<file path="src/rtl/signed_down_counter_pkg.sv">
// Shared definitions for the signed down counter.
// Holds the FSM state encoding and the underflow-policy constants that
// the top module and the step sub-module both select on.
package signed_down_counter_pkg;

  typedef enum logic [1:0] {
    ST_IDLE    = 2'd0,
    ST_COUNT   = 2'd1,
    ST_EXPIRED = 2'd2
  } state_e;

  localparam int MODE_SAT    = 0;  // hold at MIN and expire
  localparam int MODE_WRAP   = 1;  // MIN -> MAX
  localparam int MODE_RELOAD = 2;  // MIN -> stored load value

endpackage

</file>
<file path="src/rtl/signed_down_counter_dec_step.sv">
// signed_dec_step: combinational single decrement step.
// Ports:
//   value_i  - current signed count
//   reload_i - stored load value, used as the next value after MIN in reload mode
//   next_o   - count after one enabled step
//   at_min_o - value_i is MIN, so this step flags an underflow
module signed_dec_step
  import signed_down_counter_pkg::*;
#(
  parameter int WIDTH = 5,
  parameter int MODE  = MODE_SAT
) (
  input  logic signed [WIDTH-1:0] value_i,
  input  logic signed [WIDTH-1:0] reload_i,
  output logic signed [WIDTH-1:0] next_o,
  output logic                    at_min_o
);

  localparam logic signed [WIDTH-1:0] MIN = {1'b1, {(WIDTH-1){1'b0}}};
  localparam logic signed [WIDTH-1:0] MAX = {1'b0, {(WIDTH-1){1'b1}}};
  localparam logic signed [WIDTH-1:0] ONE = {{(WIDTH-1){1'b0}}, 1'b1};

  assign at_min_o = (value_i == MIN);

  // Subtraction is kept to WIDTH bits; the MIN case never reaches it.
  always_comb begin
    next_o = value_i - ONE;
    if (at_min_o) begin
      case (MODE)
        MODE_WRAP:   next_o = MAX;
        MODE_RELOAD: next_o = reload_i;
        default:     next_o = MIN;
      endcase
    end
  end

endmodule

</file>
<file path="src/rtl/signed_down_counter.sv">
// signed_down_counter: loadable two's-complement down counter / timer.
// Ports:
//   clk_i        - clock, all state changes on rising edge
//   reset_i      - synchronous active-low reset
//   load_i       - capture load_value_i into counter and reload register, go IDLE
//   load_value_i - signed start value
//   start_i      - IDLE -> COUNT (EXPIRED -> IDLE)
//   stop_i       - COUNT/EXPIRED -> IDLE, counter held
//   en_i         - decrement qualifier in COUNT
//   counter_o    - signed current count
//   busy_o       - state is COUNT
//   done_o       - state is EXPIRED (saturate mode only)
//   tc_o         - one-cycle pulse when an enabled step leaves MIN
module signed_down_counter
  import signed_down_counter_pkg::*;
#(
  parameter int WIDTH = 5,
  parameter int MODE  = MODE_SAT
) (
  input  logic                    clk_i,
  input  logic                    reset_i,
  input  logic                    load_i,
  input  logic signed [WIDTH-1:0] load_value_i,
  input  logic                    start_i,
  input  logic                    stop_i,
  input  logic                    en_i,
  output logic signed [WIDTH-1:0] counter_o,
  output logic                    busy_o,
  output logic                    done_o,
  output logic                    tc_o
);

  state_e                  state_q;
  logic signed [WIDTH-1:0] counter_q, reload_q;
  logic                    busy_q, done_q, tc_q;

  logic signed [WIDTH-1:0] step_d;
  logic                    at_min;

  signed_dec_step #(.WIDTH(WIDTH), .MODE(MODE)) u_step (
    .value_i  (counter_q),
    .reload_i (reload_q),
    .next_o   (step_d),
    .at_min_o (at_min)
  );

  // busy/done are registered alongside every state transition so they
  // always mirror state_q without a decode stage.
  always_ff @(posedge clk_i) begin
    if (!reset_i) begin
      state_q   <= ST_IDLE;
      counter_q <= '0;
      reload_q  <= '0;
      busy_q    <= 1'b0;
      done_q    <= 1'b0;
      tc_q      <= 1'b0;
    end else begin
      tc_q <= 1'b0;
      if (load_i) begin
        counter_q <= load_value_i;
        reload_q  <= load_value_i;
        state_q   <= ST_IDLE;
        busy_q    <= 1'b0;
        done_q    <= 1'b0;
      end else if (stop_i) begin
        state_q <= ST_IDLE;
        busy_q  <= 1'b0;
        done_q  <= 1'b0;
      end else begin
        case (state_q)
          ST_IDLE: begin
            if (start_i) begin
              state_q <= ST_COUNT;
              busy_q  <= 1'b1;
            end
          end
          ST_COUNT: begin
            // start has no effect in COUNT, so en still steps here.
            if (en_i) begin
              counter_q <= step_d;
              tc_q      <= at_min;
              if (at_min && MODE == MODE_SAT) begin
                state_q <= ST_EXPIRED;
                busy_q  <= 1'b0;
                done_q  <= 1'b1;
              end
            end
          end
          ST_EXPIRED: begin
            if (start_i) begin
              state_q <= ST_IDLE;
              done_q  <= 1'b0;
            end
          end
          default: begin
            state_q <= ST_IDLE;
            busy_q  <= 1'b0;
            done_q  <= 1'b0;
          end
        endcase
      end
    end
  end

  assign counter_o = counter_q;
  assign busy_o    = busy_q;
  assign done_o    = (MODE == MODE_SAT) ? done_q : 1'b0;
  assign tc_o      = tc_q;

endmodule

</file>
<file path="config.mk">
export PLATFORM = asap7
export DESIGN_NAME = signed_down_counter
export DESIGN_NICKNAME = d
export VERILOG_FILES = /design/src/rtl/signed_down_counter_pkg.sv /design/src/rtl/signed_down_counter_dec_step.sv /design/src/rtl/signed_down_counter.sv
export SDC_FILE = /design/constraint.sdc
export NUM_CORES = 1
export LEC_CHECK = 0
export ABC_AREA = 1
export BUFFER_PORTS_ARGS = -buffer_cell BUFx2_ASAP7_75t_R
export CAP_MARGIN = 20
export CORE_MARGIN = 1
export CORE_UTILIZATION = 48
export CORNER = BC
export CTS_CLUSTER_DIAMETER = 20
export CTS_CLUSTER_SIZE = 12
export DETAILED_ROUTE_END_ITERATION = 6
export HOLD_SLACK_MARGIN = 3.0
export PLACE_DENSITY = 0.75
export SLEW_MARGIN = 25
export SYNTH_ARGS = -nofsm -noshare
export SYNTH_HDL_FRONTEND = slang
export SYNTH_SLANG_ARGS = --single-unit
</file>
<file path="constraint.sdc">
# times in ps, capacitances in fF
create_clock -name clk_i -period 130 [get_ports clk_i]
set_input_delay 19.5 -clock clk_i [delete_from_list [all_inputs] [get_ports clk_i]]
set_output_delay 19.5 -clock clk_i [all_outputs]
set_load 1 [all_outputs]
</file>
==> run summary, run 1 <==
TritonCTS buffer count: 3
Area grow syn2layout: 39.8%
Placed Area: 14.0 µm²
DRT M2 WL: 58 µm
Routed wl M3: 106 µm
Mapped Cells: 89
Remaining DRCs: 0
Number of inserted diodes: 0
Static Leak: 9.85 nW
HP Class: primary input to flop
Layout Nets: 138
Final WS setup: -7.70 ps
Wire length on M4: 13 µm
Core area: 21.3 µm²
Max-cap violations: 0
Port buffer count: 18
Antenna viol nets, final: 0
Unrepaired setup endpoints after global routing: true
Final Hold Viols: 0
Worst slew pin tran: 37.5 ps
Post-route insts no fill: 160
Reg clk slew, reported paths: 14 ps
Share of the synthesized area in the top cell type: 27.4%
Worst path slowest cell: DFFHQNx2
TritonRoute pass-1 iters: 2
Max FO, Critical Path: 3
Net switching power: 104 µW
DR vias: 838
Sequential cell area: 2.96 µm²
Mean Syn Cell Area: 0.119 µm²
Number of H-tree levels: 1
Chip Width: 6.71 µm
Worst Setup SP: counter_o[1]
Vias per inst: 5.24
WP data arrival: 157 ps
Later-pin clock latency in the skew report: 29 ps
Reg2Reg Launch Point: counter_o[1]
Drt wl/cell: 1.19 µm
Cts hold-fix bufs: 0
Max IR drop VDD: 6780 µV
Int Pwr: 214 µW
Post-route cell area: 14.9 µm²
Sw frac: 32.6%
Largest area contributor in the netlist: DFFHQNx1
Row cnt: 17
DP HPWL: 167 µm
Total congestion overflow: 0
Register area share after synthesis: 27.4%
Worst setup SP type: flop
R2R Path End: counter_o[0]
CP Data Required Time: 150 ps
Synth area leaders: DFFHQNx1 (27%), AOI21x1 (15%), NAND2x1 (8.2%)
Synthesized area: 10.6 µm²
Die height: 6.71 µm
R2R Setup Slk: -8 ps
DRT iter0 DRCs: 1
Yosys cell types: 22
Final core utilization: 69.7%
Max Clk Rate: 7.26 GHz
Max-slew violations: 0
Worst reg-to-reg path cell count: 7
Fill cell count: 139
First-pass GRT wire length: 319 µm
Clock power frac: 25.6%
Clock tree buffer depth: 2
Final Cycle Share: 106%
Failing checks: setup timing
CP endpoint: counter_o[0]
Die ar.: 45.0 µm²
WL final: 191 µm
Rel. slew slack: 88.3%
Multi-input gate area: 6.65 µm²
Register bit total from synthesis: 10
Worst-path cell chain: BUFx3 -> NAND2x2 -> NOR2x2 -> NAND2x2 -> AND2x2 -> NAND2x1 -> AOI21x1
Highest cell delay on the worst timing path: 43 ps
Share of cells above drive strength 1: 55.6%
Status: complete, but fails checks
Initial Utilization: 49.9%
Final min period: 138 ps
Placed Cells incl. Taps: 151
IO Pins: 19
CP most frequent cell: NAND2x2
Sink Count: 10
Yosys warns: 1
Gpl congestion: 0.486
CP Capture Type: flop
Flop pwr share: 39.9%
TritonCTS clock tree: built
Largest net degree at the start of global routing: 8
Power per Cell Area: 21400 mW/mm²
Final setup vio count: 11
Syn_nets: 100
Tot GR Track Use: 5.73%
Root Buffer: BUFx2
Clock Skews: 1.63 ps
Path type of the worst setup path: flop to flop
Combinational fraction of design power: 34.5%
Vias in the first global route: 855
kinds of logic (layout without fill, tap and decap cells):
group                     after synthesis  count (layout)  share of synthesized area [%]
AOI/OAI and AO/OA                      24              24                           25.1
and+or+nand+nor                        33              33                           33.7
buffers and inverters                  21              58                           12.2
xor gates and xnor gates                1               1                           1.51
DFF                                    10              10                           27.4
cell type report:
class / instances / area share (%)
clock buffer: 4 / 1.96
inverter: 19 / 7.16
multi-input combinational: 58 / 44.7
sequential: 10 / 19.9
tap: 34 / 6.67
timing repair buffer: 35 / 19.5
synthesized netlist by cell type, drive strengths merged:
cell     n
INV     19
OAI21    4
OA21     3
BUF      2
NAND2   14
XNOR2    1
NAND3    3
NOR2     8
AND2     4
AOI21   14
OR3      1
DFFHQN  10
AO21     3
OR4      1
AND3     2
registers in the layout, indices dropped and copies added, names as in the netlist:
name / flops
busy_o: 1
counter_o: 5
done_o: 1
state_q: 2
tc_o: 1
cell usage in the layout, fill, tap and decap left out, drive strengths merged:
master  netlist  layout
OR4           1       1
NAND3         3       3
OR3           1       1
NOR2          8       8
BUF           2      39
OA21          3       3
XNOR2         1       1
AO21          3       3
AND2          4       4
AOI21        14      14
OAI21         4       4
AND3          2       2
DFFHQN       10      10
INV          19      19
NAND2        14      14
worst min path at each step:
stage | cells past startpoint | startpoint | endpoint | slack (ps)
after floorplan | 2 | reset_i | counter_o[0] | 25
after global placement | 1 | done_o | done_o | 36
after detailed placement | 1 | done_o | done_o | 37
after CTS | 3 | reset_i | counter_o[0] | 12
after global routing | 3 | reset_i | counter_o[0] | 12
final | 3 | reset_i | counter_o[2] | 12
power by group through the flow:
stage                     Sequential, mW  Combinational, mW  Clock, mW
after global placement             0.132             0.0993          0
after floorplan                    0.134             0.0736          0
after CTS                          0.127              0.108     0.0818
after detailed placement           0.132              0.101          0
after global routing               0.127              0.115     0.0857
final                              0.127              0.110     0.0814
worst max-delay path: cells and delay by family, from the launching register on:
family,cells,cell delay [ps]
flops,1,43
compound gates,1,9
buf+inv,1,17
simple gates,5,58
routing by layer:
| metal | global-route usage [%] | share of wire [%] | vias up |
|---|---|---|---|
| M7 | 0 | 0 | - |
| M6 | 0 | 0 | 0 |
| M5 | 2.39 | 6.3 | 0 |
| M4 | 2.04 | 6.8 | 14 |
| M3 | 13.8 | 55 | 42 |
| M2 | 9.37 | 30 | 431 |
| M1 | - | - | 351 |
stage by stage:
step	setup TNS (ps)	setup slack (ps)	hold WS (ps)	power [mW]
after floorplan	-43.9	-7.69	24.8	0.207
after global placement	-39.1	-7.48	36.3	0.231
after detailed placement	-50.1	-8.46	36.6	0.233
after CTS	-51.3	-7.18	11.6	0.317
after global routing	-100	-12.1	12.5	0.328
final	-52.0	-7.70	12.1	0.318
what timing repair did:
action | 4_1_cts | 5_1_grt
pin swaps | 8 | 3
setup buffers | 5 | 1
setup endpoints to repair | 11 | 14
gates resized for setup | 4 | 4
(Power assumes the default switching activity.)
==> inputs of run 2 (changes only) <==
--- a/config.mk
+++ b/config.mk
@@ -5,17 +5,16 @@
 export SDC_FILE = /design/constraint.sdc
 export NUM_CORES = 1
 export LEC_CHECK = 0
-export ABC_AREA = 1
 export BUFFER_PORTS_ARGS = -buffer_cell BUFx2_ASAP7_75t_R
 export CAP_MARGIN = 20
 export CORE_MARGIN = 1
-export CORE_UTILIZATION = 48
+export CORE_UTILIZATION = 45
 export CORNER = BC
 export CTS_CLUSTER_DIAMETER = 20
 export CTS_CLUSTER_SIZE = 12
 export DETAILED_ROUTE_END_ITERATION = 6
 export HOLD_SLACK_MARGIN = 3.0
-export PLACE_DENSITY = 0.75
+export PLACE_DENSITY = 0.73
 export SLEW_MARGIN = 25
 export SYNTH_ARGS = -nofsm -noshare
 export SYNTH_HDL_FRONTEND = slang
==> run 2 against run 1 <==
Against the previous run:
- the run still ends with setup timing unresolved
- global-route usage about the same
- first-iteration DRC count increased to 6.0 times the previous value
- sequential share of layout area increased by 3.6 points
- combinational power decreased by 33%
- largest cell class unchanged
==> run summary, run 2 <==
IO Pins: 19
Routed wl M3: 80 µm
Syn_nets: 78
Register bit total from synthesis: 10
Number of inserted diodes: 0
Die height: 6.30 µm
Tot GR Track Use: 5.69%
Worst reg-to-reg path cell count: 5
Worst-path cell chain: BUFx3 -> NAND3x1 -> OR4x1 -> OR3x1 -> AOI21x1
Core area: 17.3 µm²
Failing checks: setup timing
Clock tree buffer depth: 2
Post-synth top flop: DFFHQNx1
Unrepaired setup endpoints after global routing: true
Placed Cells incl. Taps: 129
Row cnt: 15
Final Hold Viols: 0
Yosys warns: 1
DP HPWL: 142 µm
Cell depth of the worst setup path: 5
Reg clk slew, reported paths: 17 ps
Commonest non-fill, non-tap cell in the layout: BUFx3
Worst setup SP type: flop
Synth area leaders: DFFHQNx1 (35%), OA21x2 (7.4%), INVx1 (6.8%)
Worst slew pin tran: 53.6 ps
Max FFs per register: 5
Later-pin clock latency in the skew report: 30 ps
Final setup vio count: 12
Yosys cell types: 22
Path type of the worst setup path: flop to flop
Status: complete, but fails checks
Antenna viol nets, final: 0
Drt wl/cell: 1.31 µm
CP Capture Type: flop
Power per Cell Area: 23400 mW/mm²
Post-route cell area: 12.5 µm²
TritonCTS clock tree: built
Final Cycle Share: 109%
Share of the synthesized area in the top cell type: 35.1%
Gpl congestion: 0.470
Vias in the first global route: 713
Chip Width: 6.30 µm
Root Buffer: BUFx2
Total congestion overflow: 0
Synthesized area: 8.31 µm²
WP data arrival: 164 ps
CP Data Required Time: 152 ps
Wire length on M4: 16 µm
Max IR drop VDD: 6050 µV
Largest area contributor in the netlist: DFFHQNx1
Max-cap violations: 0
Max layer used: M5
Worst Hold Depth: 2
Mapped Cells: 67
TritonRoute pass-1 iters: 2
DRT M2 WL: 70 µm
Port buffer count: 18
Synth cell count leaders: INVx1 (13), DFFHQNx1 (10), OA21x2 (6), AND3x1 (5)
Highest cell delay on the worst timing path: 42 ps
CP bufs+invs: 1
Largest delay share family, worst path: simple AND/OR/NAND/NOR gates
HP Class: primary input to flop
Most frequent cells in the layout: BUFx3 (20), BUFx2 (18), INVx1 (9), DFFHQNx1 (9), OA21x2 (6)
Share of cells above drive strength 1: 55.7%
Area grow syn2layout: 49.8%
Cts hold-fix bufs: 0
Clock Skews: 2.19 ps
Layout Nets: 118
Post-synth ARST share: 0%
Max-slew violations: 0
Number of H-tree levels: 1
First-pass GRT wire length: 283 µm
Remaining DRCs: 0
Final min period: 142 ps
Initial Utilization: 48.1%
Placed Area: 11.6 µm²
DRT iter0 DRCs: 6
DR vias: 761
TritonCTS buffer count: 3
Mean Syn Cell Area: 0.124 µm²
WL final: 178 µm
Rel. slew slack: 83.3%
Sink Count: 10
Most frequent cell after synthesis: INVx1
Static Leak: 7.94 nW
Max Clk Rate: 7.04 GHz
Max FO, Critical Path: 3
Final WS setup: -12.1 ps
Register area share after synthesis: 35.1%
Worst path slowest cell: DFFHQNx1
Largest net degree at the start of global routing: 10
Post-route insts no fill: 136
Vias per inst: 5.60
Die ar.: 39.7 µm²
## run 2: cell count changes after synthesis, moves of 3 or more
cell and change:
AND3x1 +4, INVx2 -3, NAND2x1 -7, AOI21x1 -12, AND4x1 +3, OR3x1 +3
NOR2x1 -5, NAND2x2 -4, OA21x2 +3
## run 2: kinds of logic after synthesis
kind of cell | synth area share, %
flops | 35.1
buf+inv | 10.4
compound gates | 24.0
simple gates | 30.5
## run 2: path summary, 6_finish.rpt
check                  startpoint  slack [ps]      endpoint
setup / recovery     counter_o[1]         -12    state_q[1]
hold / removal    load_value_i[4]           8  counter_o[4]
hold reg to reg            done_o          46        done_o
setup reg to reg     counter_o[1]         -12    state_q[1]
## run 2: area by class of cell
class / instances / area, µm²
clock buffers: 4 / 0.335
multi-input cells: 42 / 4.55
flip-flops and latches: 10 / 2.93
fillers: 101 / 4.83
repair buffers: 37 / 3.13
inverters: 13 / 0.627
well taps: 30 / 0.875
## run 2: per-layer routing
metal / vias up / track usage [%]
M7: - / 0
M6: 0 / 0
M5: 0 / 3.06
M4: 18 / 3.40
M3: 40 / 10.1
M2: 391 / 11.5
M1: 312 / -
## run 2: stage by stage
| step | power (mW) | setup slack (ps) | utilization [%] | setup TNS, ps | hold WS, ps |
|---|---|---|---|---|---|
| after detailed placement | 0.193 | -12.8 | 67.4 | -93.0 | 41.8 |
| after floorplan | 0.168 | -22.4 | - | -85.8 | 25.6 |
| after CTS | 0.290 | -9.40 | 71.9 | -71.8 | 7.61 |
| final | 0.292 | -12.1 | 72.1 | -91.0 | 7.54 |
| after global routing | 0.297 | -15.3 | 72.1 | -125 | 6.80 |
| after global placement | 0.192 | -12.3 | 67.4 | -88.6 | 41.7 |
## run 2: timing repair
| item | 4_1_cts | 5_1_grt |
|---|---|---|
| setup buffers | 3 | 0 |
| resized for setup | 8 | 2 |
| pin swaps | 6 | 4 |
| cloned | 0 | 0 |
| hold endpoints to repair | 0 | 0 |
| setup endpoints to repair | 13 | 14 |
## run 2: power by group
group | internal [mW] | leakage [nW] | switching [mW]
logic | 0.0417 | 6.05 | 0.0317
clock network | 0.0494 | 0.217 | 0.0448
registers | 0.121 | 1.67 | 0.00296
total | 0.212 | 7.94 | 0.0795
==> inputs of run 3 (changes only) <==
--- a/config.mk
+++ b/config.mk
@@ -5,7 +5,7 @@
 export SDC_FILE = /design/constraint.sdc
 export NUM_CORES = 1
 export LEC_CHECK = 0
-export BUFFER_PORTS_ARGS = -buffer_cell BUFx2_ASAP7_75t_R
+export BUFFER_PORTS_ARGS = -buffer_cell BUFx3_ASAP7_75t_R
 export CAP_MARGIN = 20
 export CORE_MARGIN = 1
 export CORE_UTILIZATION = 45
==> run 3 against run 2 <==
Against the previous run:
- the run still ends with setup timing unresolved
- final area rose by 2.1%
- flip-flop and latch count did not move
- hold slack got worse by 2.8 ps
- power fell by 1.1%
- critical endpoint is now tc_o
==> run summary, run 3 (synthesis gave the netlist of run 2 again) <==
CP Data Required Time: 153 ps
Die height: 6.30 µm
HP Class: primary input to flop
TritonRoute pass-1 iters: 3
Chip Width: 6.30 µm
Status: complete, but fails checks
Fill cell count: 100
Total congestion overflow: 0
Sink Count: 10
First-pass GRT wire length: 314 µm
Sw frac: 27.4%
Root Buffer: BUFx2
Worst Setup SP: counter_o[1]
Placement Setup Slack: -13.9 ps
Max Clk Rate: 6.96 GHz
Sequential cell area: 2.93 µm²
Final Cycle Share: 110%
Gpl congestion: 0.489
Flop pwr share: 43.0%
Cts hold-fix bufs: 0
Reg2Reg Launch Point: counter_o[1]
Power per Cell Area: 22700 mW/mm²
Drt wl/cell: 1.45 µm
Final core utilization: 73.6%
Net switching power: 78.9 µW
Tot GR Track Use: 6.40%
WL final: 199 µm
Initial Utilization: 48.1%
Antenna viol nets, final: 0
Final Hold Viols: 0
TritonCTS buffer count: 3
Hold_sp: load_i
Row cnt: 15
Share of cells above drive strength 1: 56.1%
Static Leak: 8.33 nW
Commonest non-fill, non-tap cell in the layout: BUFx3
Clock power frac: 28.9%
Max IR drop VDD: 6710 µV
Largest net degree at the start of global routing: 10
Core area: 17.3 µm²
Most frequent cells in the layout: BUFx3 (36), INVx1 (9), DFFHQNx1 (9)
Unrepaired setup endpoints after global routing: true
Port buffer count: 18
DRT iter0 DRCs: 8
Area grow syn2layout: 53.0%
Worst Hold Depth: 2
Clock tree buffer depth: 2
Max FO, Critical Path: 4
Routed wl M3: 96 µm
CP Capture Type: flop
Die ar.: 39.7 µm²
Final min period: 144 ps
Max-cap violations: 0
Setup_tns: -124 ps
Wire length on M4: 21 µm
Max FFs per register: 5
Overall power: 288 µW
Combinational fraction of design power: 28.1%
Final setup vio count: 12
Reg clk slew, reported paths: 16 ps
TritonCTS clock tree: built
Number of inserted diodes: 0
Failing checks: setup timing
Final WS setup: -13.6 ps
Worst setup SP type: flop
Int Pwr: 209 µW
IO Pins: 19
Clock Skews: 2.14 ps
DP HPWL: 151 µm
Worst slew pin tran: 50.5 ps
Path type of the worst setup path: flop to flop
Later-pin clock latency in the skew report: 30 ps
DR vias: 750
WP data arrival: 167 ps
DRT M2 WL: 69 µm
Multi-input gate area: 4.55 µm²
Remaining DRCs: 0
Vias per inst: 5.47
Rel. slew slack: 84.2%
Worst reg-to-reg path cell count: 5
Vias in the first global route: 745
Layout Nets: 119
Max-slew violations: 0
Number of H-tree levels: 1
[run 3: cell types whose count changed in the layout (fill, tap and decap cells not counted), sizes merged]
cell  previous run  this run
BUF             41        42
[run 3: stage by stage]
step,cells,instance area (µm²),hold WS (ps)
floorplan,67,8.35,25.6
global placement,128,11.8,38.3
detailed placement,128,11.8,38.8
CTS,135,12.5,4.73
global route,137,12.7,4.44
finish,137,12.7,4.76
[run 3: cell type report]
cell class                      instances  share of cell area [%]
Multi-Input combinational cell         42                    35.8
Sequential cell                        10                    23.1
Tap cell                               30                    6.88
Timing Repair Buffer                   38                    27.1
Clock buffer                            4                    2.29
Inverter                               13                    4.93
[run 3: worst paths after layout]
path             endpoint  slack (ps)
min reg2reg        done_o          46
min          counter_o[3]           5
max reg2reg          tc_o         -14
max                  tc_o         -14
[run 3: repair_timing]
item | CTS | global route
pin swaps | 10 | 7
setup buffers | 3 | 2
gates resized for setup | 6 | 1
setup endpoints to repair | 12 | 14
[run 3: layer usage]
metal	global-route usage (%)	share of wire, %
M2	12.0	35
M3	12.0	48
M4	4.23	11
M5	3.37	5.5
M6	0	0
M7	0	0
[run 3: critical path: stages (launching register included)]
cell and delay (ps):
DFFHQNx1 42, BUFx3 19, NAND3x1 9, OR3x1 28, OR3x1 28, NOR3x1 9
[run 3: power groups by stage]
stage                     combinational (mW)  clock, mW  sequential (mW)
final                                 0.0809     0.0833            0.124
after floorplan                       0.0394          0            0.129
after global placement                0.0680          0            0.128
after CTS                             0.0761     0.0838            0.124
after detailed placement              0.0687          0            0.128
after global routing                  0.0842     0.0877            0.124
